The PDK used here is IHP SG13G2 with a modified .lib file: the timing, capacitance and power values were changed, while the .lef, .gds and wire RC files are unchanged. All results below are for the modified .lib, and differ from what the original PDK gives.

### src/rtl/cache_pkg.sv
// rtl/cache_pkg.sv - shared widths, FSM state type and helpers for the cache controller
package cache_pkg;
    localparam int ADDR_W     = 32;
    localparam int OFFSET_W   = 2;
    localparam int IDX_W      = 5;
    localparam int DATA_W     = 32;
    localparam int TAG_W      = ADDR_W - IDX_W - OFFSET_W;
    localparam int LINES      = 1 << IDX_W;
    localparam int AVL_ADDR_W = 26;
    localparam int AVL_DATA_W = 128;

    typedef enum logic [1:0] {
        IDLE      = 2'd0,
        COMPARE   = 2'd1,
        WRITEBACK = 2'd2,
        ALLOCATE  = 2'd3
    } state_e;

    function automatic logic [31:0] sat_inc32(input logic [31:0] v);
        return (v == 32'hFFFF_FFFF) ? v : v + 32'd1;
    endfunction
endpackage

### src/rtl/cache_ctrl_if.sv
// rtl/cache_ctrl_if.sv - CPU request and Avalon-MM bundles with master/slave modports
interface cache_cpu_if;
    import cache_pkg::*;
    logic [ADDR_W-1:0] cpu2cache_addr;
    logic [DATA_W-1:0] cpu2cache_data_in;
    logic              cpu2cache_rw;
    logic              cpu2cache_valid;
    logic [DATA_W-1:0] cache2cpu_data_out;
    logic              cache2cpu_ready;

    modport master (output cpu2cache_addr, cpu2cache_data_in, cpu2cache_rw, cpu2cache_valid,
                    input  cache2cpu_data_out, cache2cpu_ready);
    modport slave  (input  cpu2cache_addr, cpu2cache_data_in, cpu2cache_rw, cpu2cache_valid,
                    output cache2cpu_data_out, cache2cpu_ready);
endinterface

interface cache_avl_if;
    import cache_pkg::*;
    logic                  avl_wait;
    logic                  avl_readdatavalid;
    logic [AVL_DATA_W-1:0] avl_readdata;
    logic [AVL_ADDR_W-1:0] avl_address;
    logic [AVL_DATA_W-1:0] avl_writedata;
    logic                  avl_read;
    logic                  avl_write;

    modport master (input  avl_wait, avl_readdatavalid, avl_readdata,
                    output avl_address, avl_writedata, avl_read, avl_write);
    modport slave  (output avl_wait, avl_readdatavalid, avl_readdata,
                    input  avl_address, avl_writedata, avl_read, avl_write);
endinterface

### src/rtl/cache_ctrl_avl_mem_bridge.sv
// rtl/cache_ctrl_avl_mem_bridge.sv - single-word Avalon read/write sequencer with done pulse
module avl_mem_bridge
    import cache_pkg::*;
(
    input  logic              iCLK,
    input  logic              iRST,
    input  logic              rd_req,
    input  logic              wr_req,
    input  logic [ADDR_W-1:0] mem_addr,
    input  logic [DATA_W-1:0] wdata,
    output logic [DATA_W-1:0] rdata,
    output logic              done,
    cache_avl_if.master       avl
);
    localparam logic [1:0] B_IDLE    = 2'd0;
    localparam logic [1:0] B_RD_CMD  = 2'd1;
    localparam logic [1:0] B_RD_WAIT = 2'd2;
    localparam logic [1:0] B_WR_CMD  = 2'd3;

    logic [1:0]            bst_q, bst_d;
    logic [AVL_ADDR_W-1:0] addr_q, addr_d;
    logic [AVL_DATA_W-1:0] wdata_q, wdata_d;
    logic                  read_q, read_d;
    logic                  write_q, write_d;
    logic [DATA_W-1:0]     rdata_q, rdata_d;
    logic                  done_q, done_d;

    logic unused_bits;
    assign unused_bits = &{1'b0, mem_addr[ADDR_W-1:AVL_ADDR_W+2], mem_addr[1:0],
                           avl.avl_readdata[AVL_DATA_W-1:DATA_W]};

    always_comb begin
        bst_d   = bst_q;
        addr_d  = addr_q;
        wdata_d = wdata_q;
        read_d  = read_q;
        write_d = write_q;
        rdata_d = rdata_q;
        done_d  = 1'b0;
        case (bst_q)
            B_IDLE: begin
                // The requester keeps its request level for one cycle after done; ignore it then.
                if (!done_q) begin
                    if (rd_req) begin
                        read_d = 1'b1;
                        addr_d = mem_addr[AVL_ADDR_W+1:2];
                        bst_d  = B_RD_CMD;
                    end else if (wr_req) begin
                        write_d = 1'b1;
                        addr_d  = mem_addr[AVL_ADDR_W+1:2];
                        wdata_d = {{(AVL_DATA_W-DATA_W){1'b0}}, wdata};
                        bst_d   = B_WR_CMD;
                    end
                end
            end
            B_RD_CMD: begin
                if (!avl.avl_wait) begin
                    read_d = 1'b0;
                    bst_d  = B_RD_WAIT;
                end
            end
            B_RD_WAIT: begin
                if (avl.avl_readdatavalid) begin
                    rdata_d = avl.avl_readdata[DATA_W-1:0];
                    done_d  = 1'b1;
                    bst_d   = B_IDLE;
                end
            end
            B_WR_CMD: begin
                if (!avl.avl_wait) begin
                    write_d = 1'b0;
                    done_d  = 1'b1;
                    bst_d   = B_IDLE;
                end
            end
            default: bst_d = B_IDLE;
        endcase
    end

    always_ff @(posedge iCLK or posedge iRST) begin
        if (iRST) begin
            bst_q   <= B_IDLE;
            addr_q  <= '0;
            wdata_q <= '0;
            read_q  <= 1'b0;
            write_q <= 1'b0;
            rdata_q <= '0;
            done_q  <= 1'b0;
        end else begin
            bst_q   <= bst_d;
            addr_q  <= addr_d;
            wdata_q <= wdata_d;
            read_q  <= read_d;
            write_q <= write_d;
            rdata_q <= rdata_d;
            done_q  <= done_d;
        end
    end

    assign avl.avl_address   = addr_q;
    assign avl.avl_writedata = wdata_q;
    assign avl.avl_read      = read_q;
    assign avl.avl_write     = write_q;
    assign rdata             = rdata_q;
    assign done              = done_q;
endmodule

### src/rtl/cache_ctrl.sv
// rtl/cache_ctrl.sv - direct-mapped write-back write-allocate cache controller
// Optional hit/miss counters enabled by defining CACHE_STATS_EN.
module cache_ctrl
    import cache_pkg::*;
(
    input  logic        iCLK,
    input  logic        iRST,
    cache_cpu_if.slave  cpu,
    cache_avl_if.master avl
`ifdef CACHE_STATS_EN
    ,
    output logic [31:0] hit_cnt,
    output logic [31:0] miss_cnt
`endif
);
    state_e            state_q, state_d;
    logic [ADDR_W-1:0] addr_q, addr_d;
    logic [DATA_W-1:0] wdata_q, wdata_d;
    logic              rw_q, rw_d;
    logic [DATA_W-1:0] data_out_q, data_out_d;
    logic              phase_q, phase_d;
    logic [LINES-1:0]  valid_q, valid_d;
    logic [LINES-1:0]  dirty_q, dirty_d;

    logic [TAG_W-1:0]  tag_mem  [LINES];
    logic [DATA_W-1:0] data_mem [LINES];
    logic [TAG_W-1:0]  rd_tag_q, rd_tag_d;
    logic [DATA_W-1:0] rd_data_q, rd_data_d;

    logic              mem_we;
    logic [DATA_W-1:0] mem_wdata;

    logic              br_rd, br_wr, br_done;
    logic [ADDR_W-1:0] br_addr;
    logic [DATA_W-1:0] br_wdata, br_rdata;

    logic [IDX_W-1:0]  idx;
    logic [TAG_W-1:0]  tag;
    logic              hit;

    assign idx = addr_q[OFFSET_W+IDX_W-1:OFFSET_W];
    assign tag = addr_q[ADDR_W-1:OFFSET_W+IDX_W];
    assign hit = valid_q[idx] && (rd_tag_q == tag);

    // Registered array read, so COMPARE spends its first cycle fetching the line.
    assign rd_tag_d  = tag_mem[idx];
    assign rd_data_d = data_mem[idx];

`ifdef CACHE_STATS_EN
    logic        first_q, first_d;
    logic [31:0] hit_cnt_q, hit_cnt_d;
    logic [31:0] miss_cnt_q, miss_cnt_d;
`endif

    always_comb begin
        state_d    = state_q;
        addr_d     = addr_q;
        wdata_d    = wdata_q;
        rw_d       = rw_q;
        data_out_d = data_out_q;
        phase_d    = phase_q;
        valid_d    = valid_q;
        dirty_d    = dirty_q;
        mem_we     = 1'b0;
        mem_wdata  = wdata_q;
        br_rd      = 1'b0;
        br_wr      = 1'b0;
        br_addr    = addr_q;
        br_wdata   = rd_data_q;
`ifdef CACHE_STATS_EN
        first_d    = first_q;
        hit_cnt_d  = hit_cnt_q;
        miss_cnt_d = miss_cnt_q;
`endif
        case (state_q)
            IDLE: begin
                if (cpu.cpu2cache_valid) begin
                    addr_d  = cpu.cpu2cache_addr;
                    wdata_d = cpu.cpu2cache_data_in;
                    rw_d    = cpu.cpu2cache_rw;
                    phase_d = 1'b0;
                    state_d = COMPARE;
`ifdef CACHE_STATS_EN
                    first_d = 1'b1;
`endif
                end
            end
            COMPARE: begin
                if (!phase_q) begin
                    phase_d = 1'b1;
                end else begin
                    phase_d = 1'b0;
`ifdef CACHE_STATS_EN
                    if (first_q) begin
                        first_d = 1'b0;
                        if (hit) hit_cnt_d  = sat_inc32(hit_cnt_q);
                        else     miss_cnt_d = sat_inc32(miss_cnt_q);
                    end
`endif
                    if (hit) begin
                        if (rw_q) begin
                            mem_we       = 1'b1;
                            dirty_d[idx] = 1'b1;
                        end else begin
                            data_out_d = rd_data_q;
                        end
                        state_d = IDLE;
                    end else if (valid_q[idx] && dirty_q[idx]) begin
                        state_d = WRITEBACK;
                    end else begin
                        state_d = ALLOCATE;
                    end
                end
            end
            WRITEBACK: begin
                br_wr   = 1'b1;
                br_addr = {rd_tag_q, idx, {OFFSET_W{1'b0}}};
                if (br_done) state_d = ALLOCATE;
            end
            ALLOCATE: begin
                br_rd = 1'b1;
                if (br_done) begin
                    mem_we       = 1'b1;
                    mem_wdata    = br_rdata;
                    valid_d[idx] = 1'b1;
                    dirty_d[idx] = 1'b0;
                    phase_d      = 1'b0;
                    state_d      = COMPARE;
                end
            end
            default: state_d = IDLE;
        endcase
    end

    always_ff @(posedge iCLK or posedge iRST) begin
        if (iRST) begin
            state_q    <= IDLE;
            addr_q     <= '0;
            wdata_q    <= '0;
            rw_q       <= 1'b0;
            data_out_q <= '0;
            phase_q    <= 1'b0;
            valid_q    <= '0;
            dirty_q    <= '0;
        end else begin
            state_q    <= state_d;
            addr_q     <= addr_d;
            wdata_q    <= wdata_d;
            rw_q       <= rw_d;
            data_out_q <= data_out_d;
            phase_q    <= phase_d;
            valid_q    <= valid_d;
            dirty_q    <= dirty_d;
        end
    end

    always_ff @(posedge iCLK) begin
        if (mem_we) begin
            tag_mem[idx]  <= tag;
            data_mem[idx] <= mem_wdata;
        end
        rd_tag_q  <= rd_tag_d;
        rd_data_q <= rd_data_d;
    end

`ifdef CACHE_STATS_EN
    always_ff @(posedge iCLK or posedge iRST) begin
        if (iRST) begin
            first_q    <= 1'b0;
            hit_cnt_q  <= '0;
            miss_cnt_q <= '0;
        end else begin
            first_q    <= first_d;
            hit_cnt_q  <= hit_cnt_d;
            miss_cnt_q <= miss_cnt_d;
        end
    end
    assign hit_cnt  = hit_cnt_q;
    assign miss_cnt = miss_cnt_q;
`endif

    avl_mem_bridge u_bridge (
        .iCLK     (iCLK),
        .iRST     (iRST),
        .rd_req   (br_rd),
        .wr_req   (br_wr),
        .mem_addr (br_addr),
        .wdata    (br_wdata),
        .rdata    (br_rdata),
        .done     (br_done),
        .avl      (avl)
    );

    assign cpu.cache2cpu_data_out = data_out_q;
    assign cpu.cache2cpu_ready    = (state_q == IDLE);
endmodule

### src/flat_wrapper.sv
// flat-port wrapper written by rule: the top's interface ports become plain ports
module cache_ctrl_flat import cache_pkg::*;
  (iCLK, iRST, cpu_cpu2cache_addr, cpu_cpu2cache_data_in, cpu_cpu2cache_rw, cpu_cpu2cache_valid, cpu_cache2cpu_data_out, cpu_cache2cpu_ready, avl_avl_wait, avl_avl_readdatavalid, avl_avl_readdata, avl_avl_address, avl_avl_writedata, avl_avl_read, avl_avl_write);
  cache_cpu_if cpu_i ();
  cache_avl_if avl_i ();
  input  logic iCLK;
  input  logic iRST;
  input wire logic [$bits(cpu_i.cpu2cache_addr)-1:0] cpu_cpu2cache_addr;
  input wire logic [$bits(cpu_i.cpu2cache_data_in)-1:0] cpu_cpu2cache_data_in;
  input wire logic [$bits(cpu_i.cpu2cache_rw)-1:0] cpu_cpu2cache_rw;
  input wire logic [$bits(cpu_i.cpu2cache_valid)-1:0] cpu_cpu2cache_valid;
  output wire logic [$bits(cpu_i.cache2cpu_data_out)-1:0] cpu_cache2cpu_data_out;
  output wire logic [$bits(cpu_i.cache2cpu_ready)-1:0] cpu_cache2cpu_ready;
  input wire logic [$bits(avl_i.avl_wait)-1:0] avl_avl_wait;
  input wire logic [$bits(avl_i.avl_readdatavalid)-1:0] avl_avl_readdatavalid;
  input wire logic [$bits(avl_i.avl_readdata)-1:0] avl_avl_readdata;
  output wire logic [$bits(avl_i.avl_address)-1:0] avl_avl_address;
  output wire logic [$bits(avl_i.avl_writedata)-1:0] avl_avl_writedata;
  output wire logic [$bits(avl_i.avl_read)-1:0] avl_avl_read;
  output wire logic [$bits(avl_i.avl_write)-1:0] avl_avl_write;
  assign cpu_i.cpu2cache_addr = cpu_cpu2cache_addr;
  assign cpu_i.cpu2cache_data_in = cpu_cpu2cache_data_in;
  assign cpu_i.cpu2cache_rw = cpu_cpu2cache_rw;
  assign cpu_i.cpu2cache_valid = cpu_cpu2cache_valid;
  assign cpu_cache2cpu_data_out = cpu_i.cache2cpu_data_out;
  assign cpu_cache2cpu_ready = cpu_i.cache2cpu_ready;
  assign avl_i.avl_wait = avl_avl_wait;
  assign avl_i.avl_readdatavalid = avl_avl_readdatavalid;
  assign avl_i.avl_readdata = avl_avl_readdata;
  assign avl_avl_address = avl_i.avl_address;
  assign avl_avl_writedata = avl_i.avl_writedata;
  assign avl_avl_read = avl_i.avl_read;
  assign avl_avl_write = avl_i.avl_write;
  cache_ctrl u_core (.iCLK(iCLK), .iRST(iRST), .cpu(cpu_i), .avl(avl_i));
endmodule
### config.mk
export PLATFORM = ihp-sg13g2
export DESIGN_NAME = cache_ctrl_flat
export DESIGN_NICKNAME = d
export VERILOG_FILES = /design/src/rtl/cache_pkg.sv /design/src/rtl/cache_ctrl_if.sv /design/src/rtl/cache_ctrl_avl_mem_bridge.sv /design/src/rtl/cache_ctrl.sv /design/src/flat_wrapper.sv
export SDC_FILE = /design/constraint.sdc
export NUM_CORES = 2
export LEC_CHECK = 0
export CAP_MARGIN = 5
export CORE_UTILIZATION = 54
export DETAILED_ROUTE_END_ITERATION = 7
export DONT_BUFFER_PORTS = 1
export LIB_FILES = /design/modified/sg13g2_stdcell_typ_1p20V_25C.lib
export PLACE_DENSITY = 0.81
export SLEW_MARGIN = 10
export SYNTH_ARGS = -nofsm -noshare
export SYNTH_HDL_FRONTEND = slang
export SYNTH_SLANG_ARGS = --single-unit
### constraint.sdc
create_clock -name iCLK -period 4.8 [get_ports iCLK]
set_input_delay 0.24 -clock iCLK [delete_from_list [all_inputs] [get_ports iCLK]]
set_output_delay 0.24 -clock iCLK [all_outputs]
set_load 0.01 [all_outputs]
### ihp-sg13g2_excerpts/config.mk
# Excerpt of ihp-sg13g2/config.mk
# A value set with ?= is a default, which the design's own settings replace.
export DONT_USE_CELLS += \
sg13g2_lgcp_1 \
sg13g2_sighold \
sg13g2_slgcp_1 \
sg13g2_dfrbp_2
export CORE_MARGIN ?= 17.5
export PLACE_DENSITY ?= 0.65
export MIN_ROUTING_LAYER    ?= Metal2
export MAX_ROUTING_LAYER    ?= Metal5
### ihp-sg13g2_excerpts/tech.lef
# Excerpt of ihp-sg13g2/lef/sg13g2_tech.lef
LAYER Metal2
  TYPE ROUTING ;
  DIRECTION VERTICAL ;
  PITCH 0.48 ;
  WIDTH 0.20 ;
END Metal2
LAYER Metal3
  TYPE ROUTING ;
  DIRECTION HORIZONTAL ;
  PITCH 0.42 ;
  WIDTH 0.20 ;
END Metal3
LAYER Metal4
  TYPE ROUTING ;
  DIRECTION VERTICAL ;
  PITCH 0.48 ;
  WIDTH 0.20 ;
END Metal4
LAYER Metal5
  TYPE ROUTING ;
  DIRECTION HORIZONTAL ;
  PITCH 0.42 ;
  WIDTH 0.20 ;
END Metal5
# Excerpt of ihp-sg13g2/lef/sg13g2_stdcell.lef
SITE CoreSite
  CLASS CORE ;
  SIZE 0.48 BY 3.78 ;
END CoreSite
### ihp-sg13g2_excerpts/setRC.tcl
# Excerpt of ihp-sg13g2/setRC.tcl
# kohm/um and pF/um, for estimates until the routed wires are extracted.
set_layer_rc -layer Metal2 -resistance 2.53519E-03 -capacitance 1.69121E-04
set_layer_rc -layer Metal3 -resistance 1.54329E-03 -capacitance 1.82832E-04
set_layer_rc -layer Metal4 -resistance 6.31424E-04 -capacitance 1.66454E-04
set_layer_rc -layer Metal5 -resistance 6.84051E-04 -capacitance 8.57431E-05
set_wire_rc -signal -resistance 2.07259E-03 -capacitance 1.73072E-04
set_wire_rc -clock -resistance 2.48603E-03 -capacitance 1.44812E-04
### ihp-sg13g2_excerpts/modified/cells.lib
/* modified .lib (not the original values) */
/* Excerpt of the modified library that the flow read. Cells: for some kinds of gate, the type with
   the most instances after synthesis. It also covers part of the worst setup path after layout.
   Some of that path's arcs have their delay table, with only the index points near the path's slews
   and loads. Of an arc's conditions, only those that set its delay on the path are kept. The other
   tables are samples, cut to their first index points. Everything else is left out. */
/* /design/modified/sg13g2_stdcell_typ_1p20V_25C.lib (modified) */
library (sg13g2_stdcell_typ_1p20V_25C) {
  delay_model : table_lookup;
  capacitive_load_unit (1,pf);
  leakage_power_unit : "1pW";
  time_unit : "1ns";
  voltage_unit : "1V";
  nom_voltage : 1.2;
  power_lut_template (POWER_7x7ds1) {
    variable_1 : input_transition_time;
    variable_2 : total_output_net_capacitance;
  }
  lu_table_template (TIMING_DELAY_7x7ds1) {
    variable_1 : input_net_transition;
    variable_2 : total_output_net_capacitance;
  }
  power_lut_template (passive_POWER_7x1ds1) {
    variable_1 : input_transition_time;
  }
  cell (sg13g2_a22oi_1) {
    area : 10.8486;
    cell_leakage_power : 126.367;
    pin (Y) {
      direction : "output";
      function : "!((A1*A2)+(B1*B2))";
      max_capacitance : 0.3;
      timing () {
        related_pin : "A1";
        timing_sense : negative_unate;
        timing_type : combinational;
        cell_rise (TIMING_DELAY_7x7ds1) {
          index_1 ("0.0186, 0.0966, 0.174");
          index_2 ("0.001, 0.0234, 0.039");
          values ( \
            "0.0286599, 0.0983415, 0.146143", \
            "0.0434748, 0.115994, 0.163993", \
            "0.0522848, 0.130687, 0.179115" \
          );
        }
      }
      internal_power () {
        related_pin : "B2";
        rise_power (POWER_7x7ds1) {
          index_1 ("0.0186, 0.0966");
          index_2 ("0.001, 0.0234, 0.039");
          values ( \
            "0.00183103, 0.00200393, 0.00199558", \
            "0.00164366, 0.00184393, 0.00188668" \
          );
        }
      }
    }
    pin (A1) {
      direction : "input";
      capacitance : 0.00307257;
      rise_capacitance : 0.00304976;
      fall_capacitance : 0.00309538;
    }
    pin (A2) {
      direction : "input";
      capacitance : 0.00306473;
      rise_capacitance : 0.00311559;
      fall_capacitance : 0.00301389;
    }
    pin (B1) {
      direction : "input";
      capacitance : 0.00300749;
      rise_capacitance : 0.0031433;
      fall_capacitance : 0.00287169;
    }
    pin (B2) {
      direction : "input";
      capacitance : 0.00298524;
      rise_capacitance : 0.003048;
      fall_capacitance : 0.00292248;
    }
  }
  cell (sg13g2_and2_1) {
    area : 9.072;
    cell_leakage_power : 89.4465;
    pin (X) {
      direction : "output";
      function : "(A*B)";
      max_capacitance : 0.3;
      timing () {
        related_pin : "A";
        timing_sense : positive_unate;
        timing_type : combinational;
        cell_rise (TIMING_DELAY_7x7ds1) {
          index_1 ("0.0186, 0.0966");
          index_2 ("0.001, 0.0234");
          values ( \
            "0.0331487, 0.067541", \
            "0.0492436, 0.0841225" \
          );
        }
      }
    }
    pin (A) {
      direction : "input";
      capacitance : 0.00259341;
      rise_capacitance : 0.00259526;
      fall_capacitance : 0.00259155;
    }
    pin (B) {
      direction : "input";
      capacitance : 0.00258684;
      rise_capacitance : 0.00264129;
      fall_capacitance : 0.00253239;
    }
  }
  cell (sg13g2_buf_1) {
    area : 7.2576;
    cell_leakage_power : 54.0553;
    pin (X) {
      direction : "output";
      function : "A";
      max_capacitance : 0.3;
      timing () {
        related_pin : "A";
        timing_sense : positive_unate;
        timing_type : combinational;
        cell_rise (TIMING_DELAY_7x7ds1) {
          index_1 ("0.0186, 0.0966, 0.174, 0.3294, 0.6408");
          index_2 ("0.001, 0.0234, 0.039, 0.0648, 0.108, 0.18, 0.3");
          values ( \
            "0.0243534, 0.0565044, 0.0778566, 0.113101, 0.171975, 0.270097, 0.433488", \
            "0.0406574, 0.0731217, 0.0945087, 0.129698, 0.188662, 0.286736, 0.450286", \
            "0.0508561, 0.0836817, 0.105028, 0.140277, 0.199161, 0.297384, 0.460731", \
            "0.0651249, 0.099325, 0.120631, 0.155721, 0.214536, 0.312664, 0.476162", \
            "0.0843074, 0.122014, 0.143137, 0.178182, 0.236779, 0.334844, 0.498139" \
          );
        }
      }
    }
    pin (A) {
      direction : "input";
      capacitance : 0.00248973;
      rise_capacitance : 0.002522;
      fall_capacitance : 0.00245746;
    }
  }
  cell (sg13g2_dfrbpq_1) {
    area : 48.9888;
    cell_leakage_power : 367.572;
    pin (Q) {
      direction : "output";
      function : "IQ";
      max_capacitance : 0.3;
      timing () {
        related_pin : "CLK";
        timing_sense : non_unate;
        timing_type : rising_edge;
        cell_rise (TIMING_DELAY_7x7ds1) {
          index_1 ("0.0186, 0.0966");
          index_2 ("0.0234, 0.039");
          values ( \
            "0.124071, 0.148328", \
            "0.145433, 0.169755" \
          );
        }
      }
    }
    pin (CLK) {
      direction : "input";
      capacitance : 0.00420991;
      rise_capacitance : 0.00451341;
      fall_capacitance : 0.00385583;
      internal_power () {
        rise_power (passive_POWER_7x1ds1) {
          index_1 ("0.0186, 0.0966, 0.174");
          values ( \
            "0.00994212, 0.00959445, 0.00961821" \
          );
        }
      }
    }
    pin (D) {
      direction : "input";
      capacitance : 0.00215782;
      rise_capacitance : 0.00214249;
      fall_capacitance : 0.00217317;
    }
    pin (RESET_B) {
      direction : "input";
      capacitance : 0.00773172;
      rise_capacitance : 0.00774682;
      fall_capacitance : 0.00771914;
    }
    ff (IQ,IQN) {
      clear : "RESET_B'";
      clocked_on : "CLK";
      next_state : "D";
    }
  }
  cell (sg13g2_inv_1) {
    area : 5.4432;
    cell_leakage_power : 60.4831;
    pin (Y) {
      direction : "output";
      function : "!(A)";
      max_capacitance : 0.3;
      timing () {
        related_pin : "A";
        timing_sense : negative_unate;
        timing_type : combinational;
        cell_rise (TIMING_DELAY_7x7ds1) {
          index_1 ("0.0186, 0.0966");
          index_2 ("0.001, 0.0234, 0.039");
          values ( \
            "0.0137783, 0.0568809, 0.0858518", \
            "0.0266884, 0.0853439, 0.115469" \
          );
        }
      }
    }
    pin (A) {
      direction : "input";
      capacitance : 0.00364166;
      rise_capacitance : 0.00370738;
      fall_capacitance : 0.00357595;
    }
  }
  cell (sg13g2_mux2_1) {
    area : 18.144;
    cell_leakage_power : 120.706;
    pin (X) {
      direction : "output";
      function : "(!S*A0)+(S*A1)";
      max_capacitance : 0.3;
      timing () {
        related_pin : "S";
        timing_sense : negative_unate;
        timing_type : combinational;
        when : "(A0 * !A1)";
        cell_fall (TIMING_DELAY_7x7ds1) {
          index_1 ("0.174, 0.3294");
          index_2 ("0.001, 0.0234");
          values ( \
            "0.114027, 0.1529", \
            "0.132031, 0.17096" \
          );
        }
      }
      internal_power () {
        related_pin : "S";
        rise_power (POWER_7x7ds1) {
          index_1 ("0.0186, 0.0966");
          index_2 ("0.001, 0.0234, 0.039");
          values ( \
            "0.00608144, 0.00633644, 0.00635486", \
            "0.00602024, 0.00626231, 0.00630144" \
          );
        }
      }
    }
    pin (A0) {
      direction : "input";
      capacitance : 0.00300299;
      rise_capacitance : 0.00304885;
      fall_capacitance : 0.00295713;
    }
    pin (A1) {
      direction : "input";
      capacitance : 0.00311538;
      rise_capacitance : 0.00316105;
      fall_capacitance : 0.00306971;
    }
    pin (S) {
      direction : "input";
      capacitance : 0.00545433;
      rise_capacitance : 0.00550432;
      fall_capacitance : 0.00540435;
    }
  }
  cell (sg13g2_nand3_1) {
    area : 9.072;
    cell_leakage_power : 74.9789;
    pin (Y) {
      direction : "output";
      function : "!(A*B*C)";
      max_capacitance : 0.3;
      timing () {
        related_pin : "B";
        timing_sense : negative_unate;
        timing_type : combinational;
        cell_fall (TIMING_DELAY_7x7ds1) {
          index_1 ("0.0186, 0.0966, 0.174, 0.3294, 0.6408, 1.263");
          index_2 ("0.001, 0.0234, 0.039");
          values ( \
            "0.0271905, 0.0962079, 0.143638", \
            "0.0404435, 0.113763, 0.161433", \
            "0.0491828, 0.129852, 0.178354", \
            "0.0609664, 0.157349, 0.209617", \
            "0.0772946, 0.201801, 0.262449", \
            "0.100893, 0.268143, 0.34447" \
          );
        }
      }
    }
    pin (A) {
      direction : "input";
      capacitance : 0.00290857;
      rise_capacitance : 0.0029449;
      fall_capacitance : 0.00287224;
    }
    pin (B) {
      direction : "input";
      capacitance : 0.00303958;
      rise_capacitance : 0.00314606;
      fall_capacitance : 0.00293311;
    }
    pin (C) {
      direction : "input";
      capacitance : 0.00300896;
      rise_capacitance : 0.00313125;
      fall_capacitance : 0.00288667;
    }
  }
  cell (sg13g2_nor2_1) {
    area : 7.2576;
    cell_leakage_power : 56.388;
    pin (Y) {
      direction : "output";
      function : "!(A+B)";
      max_capacitance : 0.3;
    }
    pin (A) {
      direction : "input";
      capacitance : 0.00395288;
      rise_capacitance : 0.00391583;
      fall_capacitance : 0.00398993;
    }
    pin (B) {
      direction : "input";
      capacitance : 0.00379478;
      rise_capacitance : 0.0038906;
      fall_capacitance : 0.00369894;
    }
  }
  cell (sg13g2_nor2_2) {
    area : 10.8864;
    pin (Y) {
      direction : "output";
      function : "!(A+B)";
      max_capacitance : 0.3;
      timing () {
        related_pin : "A";
        timing_sense : negative_unate;
        timing_type : combinational;
        cell_rise (TIMING_DELAY_7x7ds1) {
          index_1 ("0.0186, 0.0966");
          index_2 ("0.001, 0.0234, 0.039");
          values ( \
            "0.0283641, 0.0764662, 0.109123", \
            "0.0451642, 0.0985666, 0.131797" \
          );
        }
      }
    }
    pin (A) {
      direction : "input";
      capacitance : 0.00754432;
      rise_capacitance : 0.00748488;
      fall_capacitance : 0.00760375;
    }
    pin (B) {
      direction : "input";
      capacitance : 0.00728562;
      rise_capacitance : 0.00747646;
      fall_capacitance : 0.00709476;
    }
  }
  cell (sg13g2_o21ai_1) {
    area : 9.072;
    cell_leakage_power : 77.2504;
    pin (Y) {
      direction : "output";
      function : "!((A1+A2)*B1)";
      max_capacitance : 0.3;
      timing () {
        related_pin : "A2";
        timing_sense : negative_unate;
        timing_type : combinational;
        cell_rise (TIMING_DELAY_7x7ds1) {
          index_1 ("0.0186, 0.0966");
          index_2 ("0.0648, 0.108, 0.18");
          values ( \
            "0.265587, 0.422545, 0.684198", \
            "0.284719, 0.442038, 0.703665" \
          );
        }
      }
    }
    pin (A1) {
      direction : "input";
      capacitance : 0.0034727;
      rise_capacitance : 0.00356811;
      fall_capacitance : 0.00337729;
    }
    pin (A2) {
      direction : "input";
      capacitance : 0.00344082;
      rise_capacitance : 0.00363337;
      fall_capacitance : 0.00324827;
    }
    pin (B1) {
      direction : "input";
      capacitance : 0.00330592;
      rise_capacitance : 0.00339861;
      fall_capacitance : 0.00321323;
    }
  }
  cell (sg13g2_or2_1) {
    area : 9.072;
    cell_leakage_power : 63.1923;
    pin (X) {
      direction : "output";
      function : "(A+B)";
      max_capacitance : 0.3;
      timing () {
        related_pin : "A";
        timing_sense : positive_unate;
        timing_type : combinational;
        cell_rise (TIMING_DELAY_7x7ds1) {
          index_1 ("0.0186, 0.0966");
          index_2 ("0.001, 0.0234, 0.039");
          values ( \
            "0.0326927, 0.0709578, 0.0961489", \
            "0.0542476, 0.0928162, 0.118038" \
          );
        }
      }
    }
    pin (A) {
      direction : "input";
      capacitance : 0.00249344;
      rise_capacitance : 0.00248389;
      fall_capacitance : 0.00250297;
    }
    pin (B) {
      direction : "input";
      capacitance : 0.00232009;
      rise_capacitance : 0.00237245;
      fall_capacitance : 0.00226772;
    }
  }
  cell (sg13g2_tiehi) {
    area : 7.2576;
    cell_leakage_power : 50.5175;
    pin (L_HI) {
      direction : "output";
      function : "1";
    }
  }
  cell (sg13g2_xnor2_1) {
    area : 14.5152;
    cell_leakage_power : 194.767;
    pin (Y) {
      direction : "output";
      function : "!(A^B)";
      max_capacitance : 0.3;
    }
    pin (A) {
      direction : "input";
      capacitance : 0.00775807;
      rise_capacitance : 0.00780387;
      fall_capacitance : 0.00771227;
    }
    pin (B) {
      direction : "input";
      capacitance : 0.00702187;
      rise_capacitance : 0.00705126;
      fall_capacitance : 0.00699247;
    }
  }
  cell (sg13g2_xor2_1) {
    area : 14.5152;
    pin (X) {
      direction : "output";
      function : "(A^B)";
      max_capacitance : 0.3;
      timing () {
        related_pin : "B";
        timing_sense : non_unate;
        timing_type : combinational;
        cell_fall (TIMING_DELAY_7x7ds1) {
          index_1 ("0.0186, 0.0966");
          index_2 ("0.001, 0.0234, 0.039");
          values ( \
            "0.0238168, 0.0818321, 0.120905", \
            "0.0417317, 0.107439, 0.14689" \
          );
        }
      }
    }
    pin (A) {
      direction : "input";
      capacitance : 0.00792847;
      rise_capacitance : 0.00802284;
      fall_capacitance : 0.00783409;
    }
    pin (B) {
      direction : "input";
      capacitance : 0.00708714;
      rise_capacitance : 0.00719914;
      fall_capacitance : 0.00697514;
    }
  }
}
# results with the modified .lib
* After elaboration in Yosys (flattened, before gate mapping)
Memories as Yosys holds them, arrays and structs flattened. A register that Yosys moved wholly into a read port is not among the register bits.
Index checks and enable logic that the tools add are counted.
** Word-level totals
- Bits in registers :: 259
- Memory bits (writable) :: 1824
- Input port bits :: 198
- Memories kept :: 2
- Output and inout port bits :: 189
- Word-level logic and storage cells :: 123
** Operators by class
- Order comparisons :: 2
- Muxes and demuxes :: 54
- Reduce and logical (&&, ||, !) cells :: 22
- Bitwise logic cells :: 7
- Equality and inequality tests :: 21
** Memory list
- u_core.data_mem :: words 32, bits a word 32, rd ports 1, clocked after memory_dff 1, wr ports 1, RTL line cache_ctrl.sv:26 : logic [DATA_W-1:0] data_mem [LINES];
- u_core.tag_mem :: words 32, bits a word 25, rd ports 1, clocked after memory_dff 1, wr ports 1, RTL line cache_ctrl.sv:25 : logic [TAG_W-1:0] tag_mem [LINES];
** Operators with widths (count)
- $mux 32 :: 6
- $or 32x32->32 :: 2
- $pmux 32 s2 :: 1
- $mux 26 :: 2
- $and 32x32->32 :: 1
- $not 32->32 :: 1
- $mux 28 :: 1
- $eq 25x25->1 :: 1
- $mux 1 :: 23
- $mux 2 :: 11
- $ne 2x2->1 const B :: 8
- $pmux 2 s4 :: 2
- $reduce_and 4->1 :: 4
- $reduce_and 5->1 :: 3
- $bmux 1 s5 :: 2
- $ne 2x1->1 const B :: 5
- $eq 2x2->1 const B :: 4
- $pmux 1 s2 :: 4
- $reduce_bool 2->1 :: 4
- $lt 5x6->1 const B :: 1
- $reduce_and 2->1 :: 3
- $reduce_and 3->1 :: 2
- $demux 1 s5 :: 1
- $ge 5x1->1 const B :: 1
- 7 further kinds :: 13

* Logic depth before layout (Yosys ltp)
- Depth in word-level cells :: 9
- Mapped depth :: 16
- Mapped depth without buffers :: 7

* Hierarchy
From an unflattened synthesis, not the netlist that was laid out.
** Unflattened totals
- Cell total of the unflattened synthesis :: 9679
- Area, all modules :: 201230.1 µm²
** Modules (own cells, without submodules)
- cache_ctrl :: times used 1, sequential area each 100182.1 µm², area each 193776.6 µm², cells an instance 9364
- avl_mem_bridge :: times used 1, sequential area each 4653.9 µm², area each 7453.5 µm², cells an instance 315

* Worst setup path after synthesis
OpenSTA, ideal clock, no wires.
- Path kind :: register to register
- From :: register u_core.addr_q[20]
- To :: memory u_core.data_mem[28][10]
- Data required time :: 4734 ps
- Period minus slack after synthesis :: 890 ps
- Slack :: 3910 ps
- Buffers on the path :: 7
- Setup time :: 66 ps
- Data arrival time :: 824 ps
- Cell stages (with the launch flop) :: 15
- Cell sequence :: dfrbpq_1 -> buf_8 -> xnor2_1 -> nand4_1 -> or4_1 -> buf_8 -> nor2_2 -> buf_8 -> buf_16 -> nand4_1 -> o21ai_1 -> buf_4 -> buf_16 -> buf_16 -> mux2_1
** On the way
- Longest elaborated chain between the ends :: 7
** Ends and longest elaborated chain
- start: declaration :: RTL line cache_ctrl.sv:17 : logic [ADDR_W-1:0] addr_q, addr_d;
- start signal: assignment :: RTL line cache_ctrl.sv:147 : addr_q <= addr_d;
- $eq 25x25->1 :: RTL line cache_ctrl.sv:43 : assign hit = valid_q[idx] && (rd_tag_q == tag);
- $logic_and 1x1->1 :: RTL line cache_ctrl.sv:43
- $mux 1 :: RTL line cache_ctrl.sv:100 : if (hit) begin
- $mux 1 :: RTL line cache_ctrl.sv:89 : if (!phase_q) begin
- $pmux 1 s2 :: RTL line cache_ctrl.sv:75 : case (state_q)
- $mux 1 :: RTL line cache_ctrl.sv:158 : if (mem_we) begin
- $mux 1 (implied by the code) :: RTL line cache_ctrl.sv:160 : data_mem[idx] <= mem_wdata;
- end: declaration :: RTL line cache_ctrl.sv:26
No other way between the ends.

* Worst setup path after layout
- From :: register u_core.addr_q[24]
- To :: memory u_core.data_mem[13][0]
Same word-level chain as after synthesis.

* Use of the excerpt's cells after synthesis
** Cells by type
- dfrbpq_1 :: count 2138, total area 104738.1 µm²
- mux2_1 :: count 1553, total area 28177.6 µm²
- a22oi_1 :: count 712, total area 7724.2 µm²
- buf_1 :: count 674, total area 4891.6 µm²
- nor2_1 :: count 502, total area 3643.3 µm²
- inv_1 :: count 488, total area 2656.3 µm²
- o21ai_1 :: count 486, total area 4409.0 µm²
- and2_1 :: count 104, total area 943.5 µm²
- nand3_1 :: count 95, total area 861.8 µm²
- xnor2_1 :: count 14, total area 203.2 µm²
- xor2_1 :: count 12, total area 174.2 µm²
- or2_1 :: count 9, total area 81.6 µm²
- nor2_2 :: count 4, total area 43.5 µm²
- tiehi :: count 1, total area 7.3 µm²
- other types (22) :: count 1358, total area 30284.2 µm²
- total :: count 8150, total area 188839.4 µm²

* Cell delays on the worst setup path of the routed design
Extracted parasitics: loads include the wires, and delays are computed at the effective capacitance, not at the whole load.
** Start of the path
- Path kind :: register to register
- Clock arrival at the launching flip-flop :: 0.2046 ns
** Arc by arc
- dfrbpq_1 :: timing arc CLK to Q, transitions rise to rise, input wire delay 0.0000 ns, input slew 0.0125 ns, load 0.0353 pF, cell delay 0.1405 ns
- xor2_1 :: timing arc B to X, transitions rise to fall, input wire delay 0.0003 ns, input slew 0.0832 ns, load 0.0218 pF, cell delay 0.0979 ns
- nor4_1 :: timing arc B to Y, transitions fall to rise, input wire delay 0.0013 ns, input slew 0.0896 ns, load 0.0352 pF, cell delay 0.3882 ns
- nand3_1 :: timing arc B to Y, transitions rise to fall, input wire delay 0.0019 ns, input slew 0.4477 ns, load 0.0119 pF, cell delay 0.1191 ns
- buf_1 :: timing arc A to X, transitions fall to fall, input wire delay 0.0002 ns, input slew 0.0870 ns, load 0.0595 pF, cell delay 0.1054 ns
- nor2_2 :: timing arc A to Y, transitions fall to rise, input wire delay 0.0028 ns, input slew 0.0925 ns, load 0.0372 pF, cell delay 0.1263 ns
- buf_1 :: timing arc A to X, transitions rise to rise, input wire delay 0.0007 ns, input slew 0.1211 ns, load 0.0298 pF, cell delay 0.0850 ns
- buf_1 :: timing arc A to X, transitions rise to rise, input wire delay 0.0004 ns, input slew 0.0627 ns, load 0.0313 pF, cell delay 0.0764 ns
- buf_1 :: timing arc A to X, transitions rise to rise, input wire delay 0.0005 ns, input slew 0.0653 ns, load 0.0245 pF, cell delay 0.0678 ns
- nand3_1 :: timing arc B to Y, transitions rise to fall, input wire delay 0.0001 ns, input slew 0.0519 ns, load 0.0050 pF, cell delay 0.0453 ns
- o21ai_1 :: timing arc A2 to Y, transitions fall to rise, input wire delay 0.0001 ns, input slew 0.0431 ns, load 0.1067 pF, cell delay 0.4203 ns
- buf_1 :: timing arc A to X, transitions rise to rise, input wire delay 0.0036 ns, input slew 0.5576 ns, load 0.0912 pF, cell delay 0.2041 ns
- buf_1 :: timing arc A to X, transitions rise to rise, input wire delay 0.0055 ns, input slew 0.1841 ns, load 0.1175 pF, cell delay 0.2100 ns
- buf_1 :: timing arc A to X, transitions rise to rise, input wire delay 0.0049 ns, input slew 0.2344 ns, load 0.0953 pF, cell delay 0.1852 ns
- mux2_1 :: timing arc S to X, transitions rise to fall, input wire delay 0.0055 ns, input slew 0.1909 ns, load 0.0070 pF, cell delay 0.1263 ns
** End of the path
- Data arrival time :: 2.6302 ns
- Data required time :: 4.9399 ns
- Slack :: 2.3097 ns

# results with the modified .lib
==> results.json <==
{
  "status": "complete, but fails checks",
  "violations": "max-fanout violations",
  "arrival_ns": 2.63,
  "synth_top_area_cell": "dfrbpq_1",
  "fin_crit_ns": 2.490,
  "largest_reg_flops": 1024,
  "path_class": "flip-flop to flip-flop",
  "synth_common_cells": "dfrbpq_1, mux2_1, a22oi_1",
  "pin_count": 387,
  "yosysTopAreaCellShare": 0.5546,
  "syn2layout_area_growth_pct": 15.12,
  "grt_max_degree": 9,
  "synth_seq_area_share": 0.5546,
  "top_regs": "u_core.data_mem x1024, u_core.tag_mem x800",
  "fp.dieH_um": 626.4,
  "clk_latency_ns": 0.21,
  "postCtsHoldBufs": 88,
  "yosysMostFrequentCell": "dfrbpq_1",
  "slew_headroom": 0.6119,
  "antenna_found_initial": 3,
  "cts_sinks": 2138,
  "ant_nets": 0,
  "gp_congestion": 0.5556,
  "crit_top_cell": "buf_1",
  "critPathSlowestCell": "o21ai_1",
  "clock.fmax_mhz": 401.6,
  "grt_usage": 0.1413,
  "internal_power_mw": 38.07,
  "drv_fanout": 1,
  "fin_crit_sh": 0.5188,
  "ys.flop_type": "dfrbpq_1",
  "cts_buffers": 341,
  "dr.pass1.iters": 7,
  "drcViolationCount": 0,
  "routedWlPerCell_um": 42.32,
  "final_max_slew_viol_count": 0,
  "p_per_area_nw_per_um2": 244.6,
  "critPathLaunchType": "flip-flop",
  "place.port_buffers": 0,
  "core.rowCount": 156,
  "switching_share": 0.2839,
  "clk_pin_slew_ns": 0.01,
  "clockPowerShare": 0.318,
  "yosysWarnings": 1,
  "hpwl_mm": 324.4,
  "comb_power_share": 0.209,
  "drive_gt1_frac": 0.03838,
  "path_cells": "xor2_1 -> nor4_1 -> nand3_1 -> buf_1 -> nor2_2 -> buf_1 -> buf_1 -> buf_1 -> nand3_1 -> o21ai_1 -> buf_1 -> buf_1 -> buf_1 -> mux2_1",
  "initial_core_util": 0.5420,
  "tightest_slew_ns": 0.9731,
  "power_mw": 53.17,
  "first_iter_violations": 6556,
  "grt_first_pass_wirelength_mm": 639.4,
  "ir_drop_mv": 7.264,
  "drv_cap": 0,
  "syn_inst": 8150,
  "regMostFlops": "u_core.data_mem",
  "routed_wl_mm": 448.0,
  "overflow": 0,
  "cts-resized-gates": 0,
  "min_path_type": "input pin to flip-flop",
  "synth-seq-cells": 2138,
  "cts_buffer_depth": 4,
  "final_nets": 10724,
  "dieArea_um2": 392400,
  "setup_viol": 0,
  "vias": 73742,
  "postCtsSetupBuffers": 0,
  "fillers": 15251,
  "yosysUniqueCellTypes": 36,
  "path_max_fanout": 8,
  "end_kind": "flip-flop",
  "finalHoldViolCount": 0,
  "cts_tree": "done",
  "htreeDepth": 6,
  "grt_pass1_vias": 73630,
  "ys_top_cells_by_area": "dfrbpq_1, mux2_1, mux4_1",
  "synthesis.area_um2": 188900,
  "required_ns": 4.94,
  "metal4_wirelength_mm": 37.94,
  "seqPwrFrac": 0.473,
  "die_width_um": 626.4,
  "grt_setup_unrepaired": "false",
  "coreArea_um2": 348400,
  "final_cell_area_um2": 217400,
  "clock-root-buffer": "buf_16",
  "avgSynthCellArea_um2": 23.17,
  "metal3WireLength_mm": 195.6,
  "num_tap_cells": 0,
  "max_stage_delay_ns": 0.42,
  "leakagePower_nw": 7898,
  "wirelength_metal2_mm": 210.6,
  "netSwitchingPower_mw": 15.09,
  "fin_worst_skew_ns": 0.01193,
  "placed_area_um2": 198000,
  "viasPerCell": 6.965,
  "tns_ns": 0
}
[final cells by class]
class | instances | area [µm²] | area share
diodes | 9 | 48.99 | 0.0002253
repair buffers | 1200 | 9517 | 0.04377
tie cells | 1977 | 14350 | 0.06600
multi-input cells | 4380 | 68220 | 0.3138
flip-flops and latches | 2138 | 104700 | 0.4817
inverters | 488 | 2656 | 0.01222
clock buffers | 395 | 17890 | 0.08227
[per-layer routing]
layer / up-vias / global-route usage / share of wire
Metal1: 33982 / - / -
Metal2: 35059 / 0.3305 / 0.47
Metal3: 4368 / 0.2249 / 0.44
Metal4: 333 / 0.01736 / 0.085
Metal5: - / 0.002451 / 0.0088
[kinds of logic (layout without fill, tap and decap cells)]
kind of cell              count (synthesis)  count (layout)  share of synthesized area
other                                     2            1986                 0.00007687
AOI/OAI and AO/OA                      1315            1315                    0.07057
muxes                                  2021            2021                     0.2436
and+or+nand+nor                        1018            1018                    0.04490
buffers and inverters                  1630            2083                    0.08417
xor gates and xnor gates                 26              26                   0.001998
DFF                                    2138            2138                     0.5546
[worst max-delay path, delay by kind of cell (launching register included)]
| kind | cells | cell delay, ns |
|---|---|---|
| buffers and inverters | 7 | 0.94 |
| AND/OR/NAND/NOR | 4 | 0.69 |
| AO/OA/AOI/OAI | 1 | 0.42 |
| flip-flops | 1 | 0.14 |
| multiplexers | 1 | 0.13 |
| XOR/XNOR | 1 | 0.10 |
[worst paths after layout]
kind,startpoint,to,slack (ns),cells after the start
worst max-delay path,u_core.addr_q[24],u_core.data_mem[13][0],2.31,14
worst min-delay path,cpu_cpu2cache_rw,u_core.rw_q,0.11,1
worst max register to register,u_core.addr_q[24],u_core.data_mem[13][0],2.31,14
worst min register to register,u_core.valid_q[11],u_core.valid_q[11],0.15,1
max in group asynchronous,iRST,u_core.valid_q[17],3.53,7
min in group asynchronous,iRST,u_core.u_bridge.avl.avl_writedata[4],0.37,1
[power groups by stage]
stage / Combinational, mW / Clock (mW) / Sequential [mW]
after floorplan: 7.93 / 0 / 24.8
after global placement: 10.5 / 0 / 25.2
after detailed placement: 10.7 / 0 / 25.2
after CTS: 10.8 / 16.7 / 25.2
after global routing: 11.7 / 17.4 / 25.3
final: 11.1 / 16.9 / 25.2
[cell usage in the layout (no fill, tap or decap), drive strengths merged, types with 5 or more instances in the layout]
cell type    netlist  layout
a21o              35      35
a21oi             82      82
a22oi            712     712
and2             104     104
and3               5       5
antennanp          0       9
buf             1142    1506
dfrbpq          2138    2138
dlygate4sd3        0      89
inv              488     488
mux2            1553    1553
mux4             468     468
nand2             66      66
nand2b            49      49
nand3             95      95
nand3b             6       6
nand4             91      91
nor2             506     506
nor2b              7       7
nor3              68      68
o21ai            486     486
or2                9       9
tiehi              1    1881
tielo              1      96
xnor2             14      14
xor2              12      12
[through the flow]
step | worst slack [ns] | std cells | hold slack (ns) | util
2_1_floorplan | 0.3457 | 10125 | 0.1414 | -
5_1_grt | 2.126 | 10578 | 0.0005620 | 0.6238
3_3_place_gp | 2.295 | 10094 | 0.1474 | 0.5683
6_report | 2.310 | 10587 | 0.1127 | 0.6240
4_1_cts | 2.263 | 10577 | 0.0001151 | 0.6238
3_5_place_dp | 2.273 | 10094 | 0.1478 | 0.5683
No activity file was read; power rests on OpenSTA's default activity.
